`config.mk`:
```
export PLATFORM = ihp-sg13g2
export DESIGN_NAME = banco_registros_sb
export DESIGN_NICKNAME = d
export VERILOG_FILES = /design/src/rtl/banco_pkg.sv /design/src/rtl/banco_registros_sb_scoreboard.sv /design/src/rtl/banco_registros_sb.sv
export SDC_FILE = /design/constraint.sdc
export NUM_CORES = 2
export LEC_CHECK = 0
export BUFFER_PORTS_ARGS = -buffer_cell sg13g2_buf_4
export CORE_ASPECT_RATIO = 0.7
export CORE_MARGIN = 25
export CORE_UTILIZATION = 60
export CTS_CLUSTER_SIZE = 4
export DETAILED_ROUTE_END_ITERATION = 8
export GPL_ROUTABILITY_DRIVEN = 0
export PLACE_DENSITY_LB_ADDON = 0.2
export SKIP_LAST_GASP = 1
export SYNTH_ARGS = -nofsm -noshare
export SYNTH_HDL_FRONTEND = slang
export SYNTH_SLANG_ARGS = --single-unit
```
`constraint.sdc`:
```
create_clock -name CLK -period 1.63 [get_ports CLK]
set_input_delay 0.2445 -clock CLK [delete_from_list [all_inputs] [get_ports CLK]]
set_output_delay 0.2445 -clock CLK [all_outputs]
set_load 0.005 [all_outputs]
```
`src/rtl/banco_pkg.sv`:
```
// -----------------------------------------------------------------------------
// banco_pkg
// Shared defaults and width helper for the register bank and its scoreboard.
//   XLEN_DEF : default data width in bits
//   NREG_DEF : default number of architectural registers
//   calc_aw  : ceil(log2(n)), used for address and counter widths
// -----------------------------------------------------------------------------
package banco_pkg;

    localparam int XLEN_DEF = 32;
    localparam int NREG_DEF = 32;

    // Smallest w such that 2**w >= n (n >= 1).
    function automatic int calc_aw(input int n);
        int w;
        w = 0;
        for (int i = 0; i < 31; i++) begin
            if ((32'sd1 <<< i) < n) begin
                w = i + 1;
            end
        end
        return w;
    endfunction

endpackage

```
`src/rtl/banco_registros_sb_scoreboard.sv`:
```
// -----------------------------------------------------------------------------
// scoreboard_regs
// Pending-write tracking for the register bank: one busy bit per register plus
// a registered population count of those bits.
//   clk, rst_n            : clock, asynchronous active-low reset
//   add_a, add_b          : read addresses whose busy flags are reported
//   write_en, add_dest    : writeback strobe/address (clears a reservation)
//   issue_en, issue_dest  : issue strobe/address (sets a reservation)
//   busy_a, busy_b        : busy flag of the addressed registers
//   busy_cnt              : number of registers currently reserved
// -----------------------------------------------------------------------------
module scoreboard_regs
    import banco_pkg::*;
#(
    parameter int NREG   = NREG_DEF,
    parameter int BYPASS = 1,
    localparam int AW    = calc_aw(NREG),
    localparam int CW    = calc_aw(NREG + 1)
) (
    input  logic          clk,
    input  logic          rst_n,
    input  logic [AW-1:0] add_a,
    input  logic [AW-1:0] add_b,
    input  logic          write_en,
    input  logic [AW-1:0] add_dest,
    input  logic          issue_en,
    input  logic [AW-1:0] issue_dest,
    output logic          busy_a,
    output logic          busy_b,
    output logic [CW-1:0] busy_cnt
);

    logic [NREG-1:0] busy_r;
    logic [CW-1:0]   cnt_r;
    logic [NREG-1:0] set_s;
    logic [NREG-1:0] clr_s;
    logic [NREG-1:0] busy_nxt_s;
    logic            wr_hit_s;
    logic            iss_hit_s;
    logic            inc_s;
    logic            dec_s;
    logic            fwd_a_s;
    logic            fwd_b_s;

    // Next busy vector and counter deltas; register 0 can never be reserved.
    always_comb begin
        wr_hit_s   = write_en && (add_dest != {AW{1'b0}});
        iss_hit_s  = issue_en && (issue_dest != {AW{1'b0}});
        set_s      = iss_hit_s ? ({{(NREG-1){1'b0}}, 1'b1} << issue_dest) : {NREG{1'b0}};
        clr_s      = wr_hit_s  ? ({{(NREG-1){1'b0}}, 1'b1} << add_dest)   : {NREG{1'b0}};
        // Set is applied after clear so a same-cycle re-issue keeps the bit.
        busy_nxt_s = (busy_r & ~clr_s) | set_s;
        // Count only real 0->1 and 1->0 transitions, so WAW issues and
        // writebacks to idle registers leave the counter alone.
        inc_s      = iss_hit_s && !busy_r[issue_dest];
        dec_s      = wr_hit_s && busy_r[add_dest] &&
                     !(iss_hit_s && (issue_dest == add_dest));
    end

    // Busy flags seen by the read ports, with optional writeback forwarding.
    always_comb begin
        fwd_a_s = (BYPASS != 0) && wr_hit_s && (add_dest == add_a) &&
                  !(iss_hit_s && (issue_dest == add_a));
        fwd_b_s = (BYPASS != 0) && wr_hit_s && (add_dest == add_b) &&
                  !(iss_hit_s && (issue_dest == add_b));
        if (fwd_a_s) begin
            busy_a = 1'b0;
        end else begin
            busy_a = busy_r[add_a];
        end
        if (fwd_b_s) begin
            busy_b = 1'b0;
        end else begin
            busy_b = busy_r[add_b];
        end
    end

    // Busy vector and reservation counter state.
    always_ff @(posedge clk or negedge rst_n) begin
        if (!rst_n) begin
            busy_r <= {NREG{1'b0}};
            cnt_r  <= {CW{1'b0}};
        end else begin
            busy_r <= busy_nxt_s;
            cnt_r  <= cnt_r + CW'(inc_s) - CW'(dec_s);
        end
    end

    assign busy_cnt = cnt_r;

endmodule

```
`src/rtl/banco_registros_sb.sv`:
```
// -----------------------------------------------------------------------------
// banco_registros_sb
// Register file with two combinational read ports, one write port, optional
// write-to-read forwarding and a busy scoreboard for pending writebacks.
//   CLK, RST_N            : clock, asynchronous active-low reset
//   Add_A, Add_B          : read addresses
//   Add_Dest, Write_Data, Write_En : writeback port
//   Issue_En, Issue_Dest  : reserve a destination register
//   Info_A, Info_B        : read data (zero latency)
//   Busy_A, Busy_B        : pending-write flags of the read addresses
//   Busy_Cnt              : number of reserved registers
// Register 0 is hardwired to zero and is never reserved.
// -----------------------------------------------------------------------------
module banco_registros_sb
    import banco_pkg::*;
#(
    parameter int XLEN   = XLEN_DEF,
    parameter int NREG   = NREG_DEF,
    parameter int BYPASS = 1,
    localparam int AW    = calc_aw(NREG),
    localparam int CW    = calc_aw(NREG + 1)
) (
    input  logic            CLK,
    input  logic            RST_N,
    input  logic [AW-1:0]   Add_A,
    input  logic [AW-1:0]   Add_B,
    input  logic [AW-1:0]   Add_Dest,
    input  logic [XLEN-1:0] Write_Data,
    input  logic            Write_En,
    input  logic            Issue_En,
    input  logic [AW-1:0]   Issue_Dest,
    output logic [XLEN-1:0] Info_A,
    output logic [XLEN-1:0] Info_B,
    output logic            Busy_A,
    output logic            Busy_B,
    output logic [CW-1:0]   Busy_Cnt
);

    logic [XLEN-1:0] regs_r [NREG];
    logic            wr_hit_s;

    assign wr_hit_s = Write_En && (Add_Dest != {AW{1'b0}});

    // Register storage; entry 0 is only ever loaded by reset.
    always_ff @(posedge CLK or negedge RST_N) begin
        if (!RST_N) begin
            for (int i = 0; i < NREG; i++) begin
                regs_r[i] <= {XLEN{1'b0}};
            end
        end else begin
            if (wr_hit_s) begin
                regs_r[Add_Dest] <= Write_Data;
            end
        end
    end

    // Combinational read ports; forwarding stays live during reset as well.
    always_comb begin
        if ((BYPASS != 0) && wr_hit_s && (Add_Dest == Add_A)) begin
            Info_A = Write_Data;
        end else begin
            Info_A = regs_r[Add_A];
        end
        if ((BYPASS != 0) && wr_hit_s && (Add_Dest == Add_B)) begin
            Info_B = Write_Data;
        end else begin
            Info_B = regs_r[Add_B];
        end
    end

    scoreboard_regs #(
        .NREG   (NREG),
        .BYPASS (BYPASS)
    ) u_sb (
        .clk        (CLK),
        .rst_n      (RST_N),
        .add_a      (Add_A),
        .add_b      (Add_B),
        .write_en   (Write_En),
        .add_dest   (Add_Dest),
        .issue_en   (Issue_En),
        .issue_dest (Issue_Dest),
        .busy_a     (Busy_A),
        .busy_b     (Busy_B),
        .busy_cnt   (Busy_Cnt)
    );

endmodule
```
After elaboration in Yosys (flattened, before gate mapping)
Index checks and enable logic that the tools add are counted.
- bits in registers: 1062
- bits in latches: 0
- bits in writable memories: 0
- ROM bits: 0
- input port bits: 56
- word-level logic and storage cells: 99
- memories kept: 0
- add/subtract/negate cells: 2
- multipliers: 0
- div/mod/pow operators: 0
- $lt $le $gt $ge: 8
- equal/unequal tests: 5
- shift operators: 2
- mux-type cells: 23
- bitwise operators: 6
- reductions and logical operators: 19
- operator list (kind ; number):
    bitwise mux 1024 bit ; 1
    binary-select mux 32 bit (select 5 bit) ; 2
    2-to-1 mux 32 bit ; 9
    demux 32 bit (select 5 bit) ; 1
    left shift 1 x 5 -> 32 bit, first input constant ; 2
    bitwise AND 32 bit ; 1
    inverter 32 bit ; 1
    OR 32 bit ; 1
    == test 5 bit ; 5
    less-than comparator 5 x 6 -> 1 bit, second input constant ; 4
    binary-select mux 1 bit (select 5 bit) ; 4
    >= comparator 6 bit, second input constant ; 3
    inverter 5 -> 6 bit ; 3
    logical AND 1 bit ; 13
    nonzero test 5 bit ; 2
    adder 6 x 1 -> 6 bit ; 1
    less-than comparator 6 x 1 -> 1 bit, second input constant ; 1
    2-to-1 mux 1 bit ; 6
    subtractor 6 x 1 -> 6 bit ; 1
    logical NOT 1 bit ; 4

Longest topological paths before layout
- word-level depth: 6
- mapped depth: 11
- depth with buffers taken out: 7

Cells and area by module
A second synthesis with hierarchy kept.
- cell total of the unflattened synthesis: 4323
- area, all modules: 105519.5 µm²
- modules (own cells, without submodules) (module ; times used ; cells an instance ; area each (µm²) ; seq. area each (µm²)):
    banco_registros_sb ; 1 ; 4014 ; 99813.4 ; 48596.9
    scoreboard_regs ; 1 ; 309 ; 5706.1 ; 1812.6

Least setup slack after synthesis
No wires, ideal clock.
- path kind: input port to output port
- from: input port Add_A[2]
- to: output port Info_A[20]
- arrival: 1.276 ns
- required time: 1.385 ns
- path slack: 0.110 ns
- stages: 7
- buffers on the path: 3
- cell sequence: buf_4 -> buf_4 -> buf_2 -> mux4_1 -> mux4_1 -> o21ai_1 -> o21ai_1
- cells in the longest elaborated chain, start to end: 5
- elaborated cells on any way between the ends: 7
- those cells by class: 1 x eq/ne; 4 x mux; 1 x bitwise; 1 x reduce/logical
- RTL lines (element ; RTL line ; source):
    start, declared ; banco_registros_sb.sv:25 ; input logic [AW-1:0] Add_A,
    inverter 5 -> 6 bit (implied by the code) ; banco_registros_sb.sv:62 ; Info_A = regs_r[Add_A];
    binary-select mux 32 bit (select 5 bit) ; banco_registros_sb.sv:62 ;
    2-to-1 mux 32 bit (implied by the code) (2 in series) ; banco_registros_sb.sv:62 ;
    2-to-1 mux 32 bit (*) ; banco_registros_sb.sv:59 ; if ((BYPASS != 0) && wr_hit_s && (Add_Dest == Add_A)) begin
    end, declared ; banco_registros_sb.sv:32 ; output logic [XLEN-1:0] Info_A,
Mark *: on every way between the ends. The rest lies on a longest branch, timed or not. The select of a mux whose other input is x is not followed.

Final worst setup path
- from: register regs_r[626] in the netlist's numbering
- to: output port Info_A[18]
- cells in the longest elaborated chain, start to end: 4
- RTL lines (element ; RTL line ; source):
    start, declared ; banco_registros_sb.sv:39 ; logic [XLEN-1:0] regs_r [NREG];
    start signal, assigned by index ; banco_registros_sb.sv:48 ; regs_r[i] <= {XLEN{1'b0}};
    start signal, assigned by index ; banco_registros_sb.sv:52 ; regs_r[Add_Dest] <= Write_Data;
    binary-select mux 32 bit (select 5 bit) ; banco_registros_sb.sv:62 ;
    2-to-1 mux 32 bit (implied by the code) (2 in series) ; banco_registros_sb.sv:62 ;
    2-to-1 mux 32 bit ; banco_registros_sb.sv:59 ;
No other way between the ends. The select of a mux whose other input is x is not followed.

==> results.toml <==
[cts]
clk_latency_ps = 430
htreeDepth = 6
cts_max_path_buffers = 4
clkSinkCount = 1029
path_clk_slew_ps = 20
cts_tree = "done"
root_buffer = "buf_16"
cts-buffers-inserted = 339

[place]
post-place-cells = 4481
post-place-ws_ps = -569
dp_hpwl_um = 188000
portBuffers = 127

[route]
routed.top_layer = "Metal5"
routed_wl_um = 272000
wl_metal3_um = 126000
vias = 41500
vias_per_cell = 8.30
route.detailed.drc = 0
dr_wl_metal4_um = 13200
drtAntennaViolNets = 0
drt-wirelength-per-cell_um = 54.4
metal2Wirelength_um = 132000
firstDrtPassIters = 5
drt-initial-drc-count = 3318

[run_status]
outcome = "finished with violations"
violations = "fanout limit, setup timing"

[synthesis]
ys_seq_elements = 1029
synth_fp_nets = 3905
synth.distinct_cells = 37
yosysTopAreaCell = "dfrbpq_1"
synth_warnings = 1
netlist.area_leader.share_pct = 48.5
seq_area_frac_synth_pct = 48.5
syn_area_um2 = 104000
synthCells = 3849
avgSynthCellArea_um2 = 27.0
ys_top_cells_by_area = "dfrbpq_1 (48%), mux4_1 (22%), mux2_1 (19%), buf_4 (1.9%), o21ai_1 (1.7%)"

[timing]
finalSetupViolCount = 66
final_hold_viol_count = 0
period_share_pct = 121
layout_setup_ws_ps = -348
finalWorstPathRequiredPeriod_ps = 1980
relSlewSlack_pct = 85.2
fmax_mhz = 506
rsz0062_at_grt = "true"
finalClockSkew_ps = 2.91
slew_viol_final = 0
worst_pin_slew_ps = 372
drv_fanout = 1

[floorplan]
die_y_um = 398
io-pin-count = 128
rows = 91
core-area_um2 = 171000
die_w_um = 548
die-area_um2 = 218000
tap_cells = 0
initial_core_util_pct = 60.8

[critical_path]
worstPathRequired_ps = 1390
crit_path_max_fanout = 3
arrival_ps = 1730
cp_cell_sequence = "mux4_1, mux4_1, nand2b_1, o21ai_1, o21ai_1, buf_4"
slowest_stage = "o21ai_1"
worst_setup_path_start_kind = "flip-flop"
critPathMaxStageDelay_ps = 320
endpoint_kind = "output port"
path_class = "reg2out"
reg2reg_slack_ps = 200

[layout]
syn2layout_area_growth_pct = 28.6
final_cell_mix = "mux2_1 (1068), dfrbpq_1 (700), mux4_1 (608), buf_1 (588), buf_16 (430)"
drive_gt1_share_pct = 28.5
multi_input_area_um2 = 47700
final_common_cell = "mux2_1"
final_cells = 5001
num_antenna_cells = 0
seqCellArea_um2 = 51000
fillCellCount = 5181
fin_nets = 5051

[global_route]
grt_pass1_vias = 42300
grt.overflow.total = 0
antenna_found_initial = 0
grt_util_all_layers_pct = 15.3
grt_start_max_net_pins = 17
grt_pass1_wl_um = 383000

[power]
ir_drop_uv = 12600
p_leak_nw = 3950
power.density_nw_per_um2 = 733

[min_path]
hp-class = "in2reg"

[flow_run]
drv_cap = 0
==> cells in the mapped netlist, drive strengths merged <==
cell type  instances
mux2            1069
dfrbpq          1029
mux4             608
buf              525
o21ai            191
nand2             85
inv               75
nand2b            75
a22oi             68
nor2              33
xnor2             18
nor3              13
xor2              13
nand3             11
nand4              9
nor2b              7
or2                4
and3               3
nor4               3
a21oi              2
and2               2
nand3b             2
or3                2
a221oi             1
or4                1
==> layer usage <==
layer / track usage [%] / vias up
Metal1: - / 18500
Metal2: 35.9 / 21200
Metal3: 25.8 / 1803
Metal4: 0.639 / 39
Metal5: 0 / -
==> critical path: cells and delay by family (launching register included) <==
kind,cells,cell delay (ps)
multiplexers,2,410
AO/OA/AOI/OAI,2,390
flip-flops,1,220
buffers and inverters,1,200
AND/OR/NAND/NOR,1,90
==> power by group <==
part | internal (mW) | total (mW) | switching (mW)
Sequential | 41.1 | 44.1 | 2.98
Clock | 30.7 | 41.9 | 11.2
Combinational | 7.60 | 12.1 | 4.52
Total | 79.4 | 98.1 | 18.7
==> kinds of logic after synthesis <==
family	Yosys count	share of synthesized area [%]
DFF	1029	48.5
xor gates and xnor gates	31	0.432
buffers and inverters	600	5.73
muxes	1677	40.9
and+or+nand+nor	250	2.07
AOI/OAI and AO/OA	262	2.41
==> state kept, by name, summed over array words and instances (netlist names) <==
register       count
u_sb.busy_cnt      6
u_sb.busy_r       31
regs_r           992
==> layout make-up <==
type                    count  area share, %
clock buffers             345           11.7
clock inverters             2        0.00949
inverters                  75          0.315
multi-input cells        2220           35.7
flip-flops and latches   1029           38.1
repair buffers           1330           14.2
==> path summary, 6_finish.rpt <==
check | endpoint | cells after the start | from
max in group asynchronous | regs_r[920] | 4 | RST_N
worst min register to register | u_sb.busy_cnt[5] | 1 | u_sb.busy_cnt[5]
worst min-delay path | regs_r[198] | 2 | Write_Data[6]
worst max register to register | u_sb.busy_cnt[2] | 9 | u_sb.busy_r[18]
worst max-delay path | Info_A[18] | 6 | regs_r[626]
min in group asynchronous | regs_r[480] | 2 | RST_N
==> per-stage QoR <==
step | total power [mW] | hold slack [ps] | cell area (um^2) | setup TNS, ps | utilization, %
finish | 98.1 | 103 | 134000 | -7590 | 78.2
global placement | 54.1 | 277 | 114000 | -30200 | 66.9
detailed placement | 54.7 | 278 | 114000 | -36020 | 66.9
floorplan | 50.6 | 268 | 104000 | 0 | -
global route | 100 | 25.5 | 134000 | -15660 | 78.2
CTS | 97.0 | 7.46 | 133000 | -9800 | 77.6
==> repair_timing <==
item,4_1_cts,5_1_grt
hold buffers,19,2
setup endpoints to repair,66,66
endpoints found under the hold margin,61,5
pin swaps,96,103
setup buffers,105,52
gates resized for setup,356,146
Note: power is estimated with default switching activity, not from simulation.
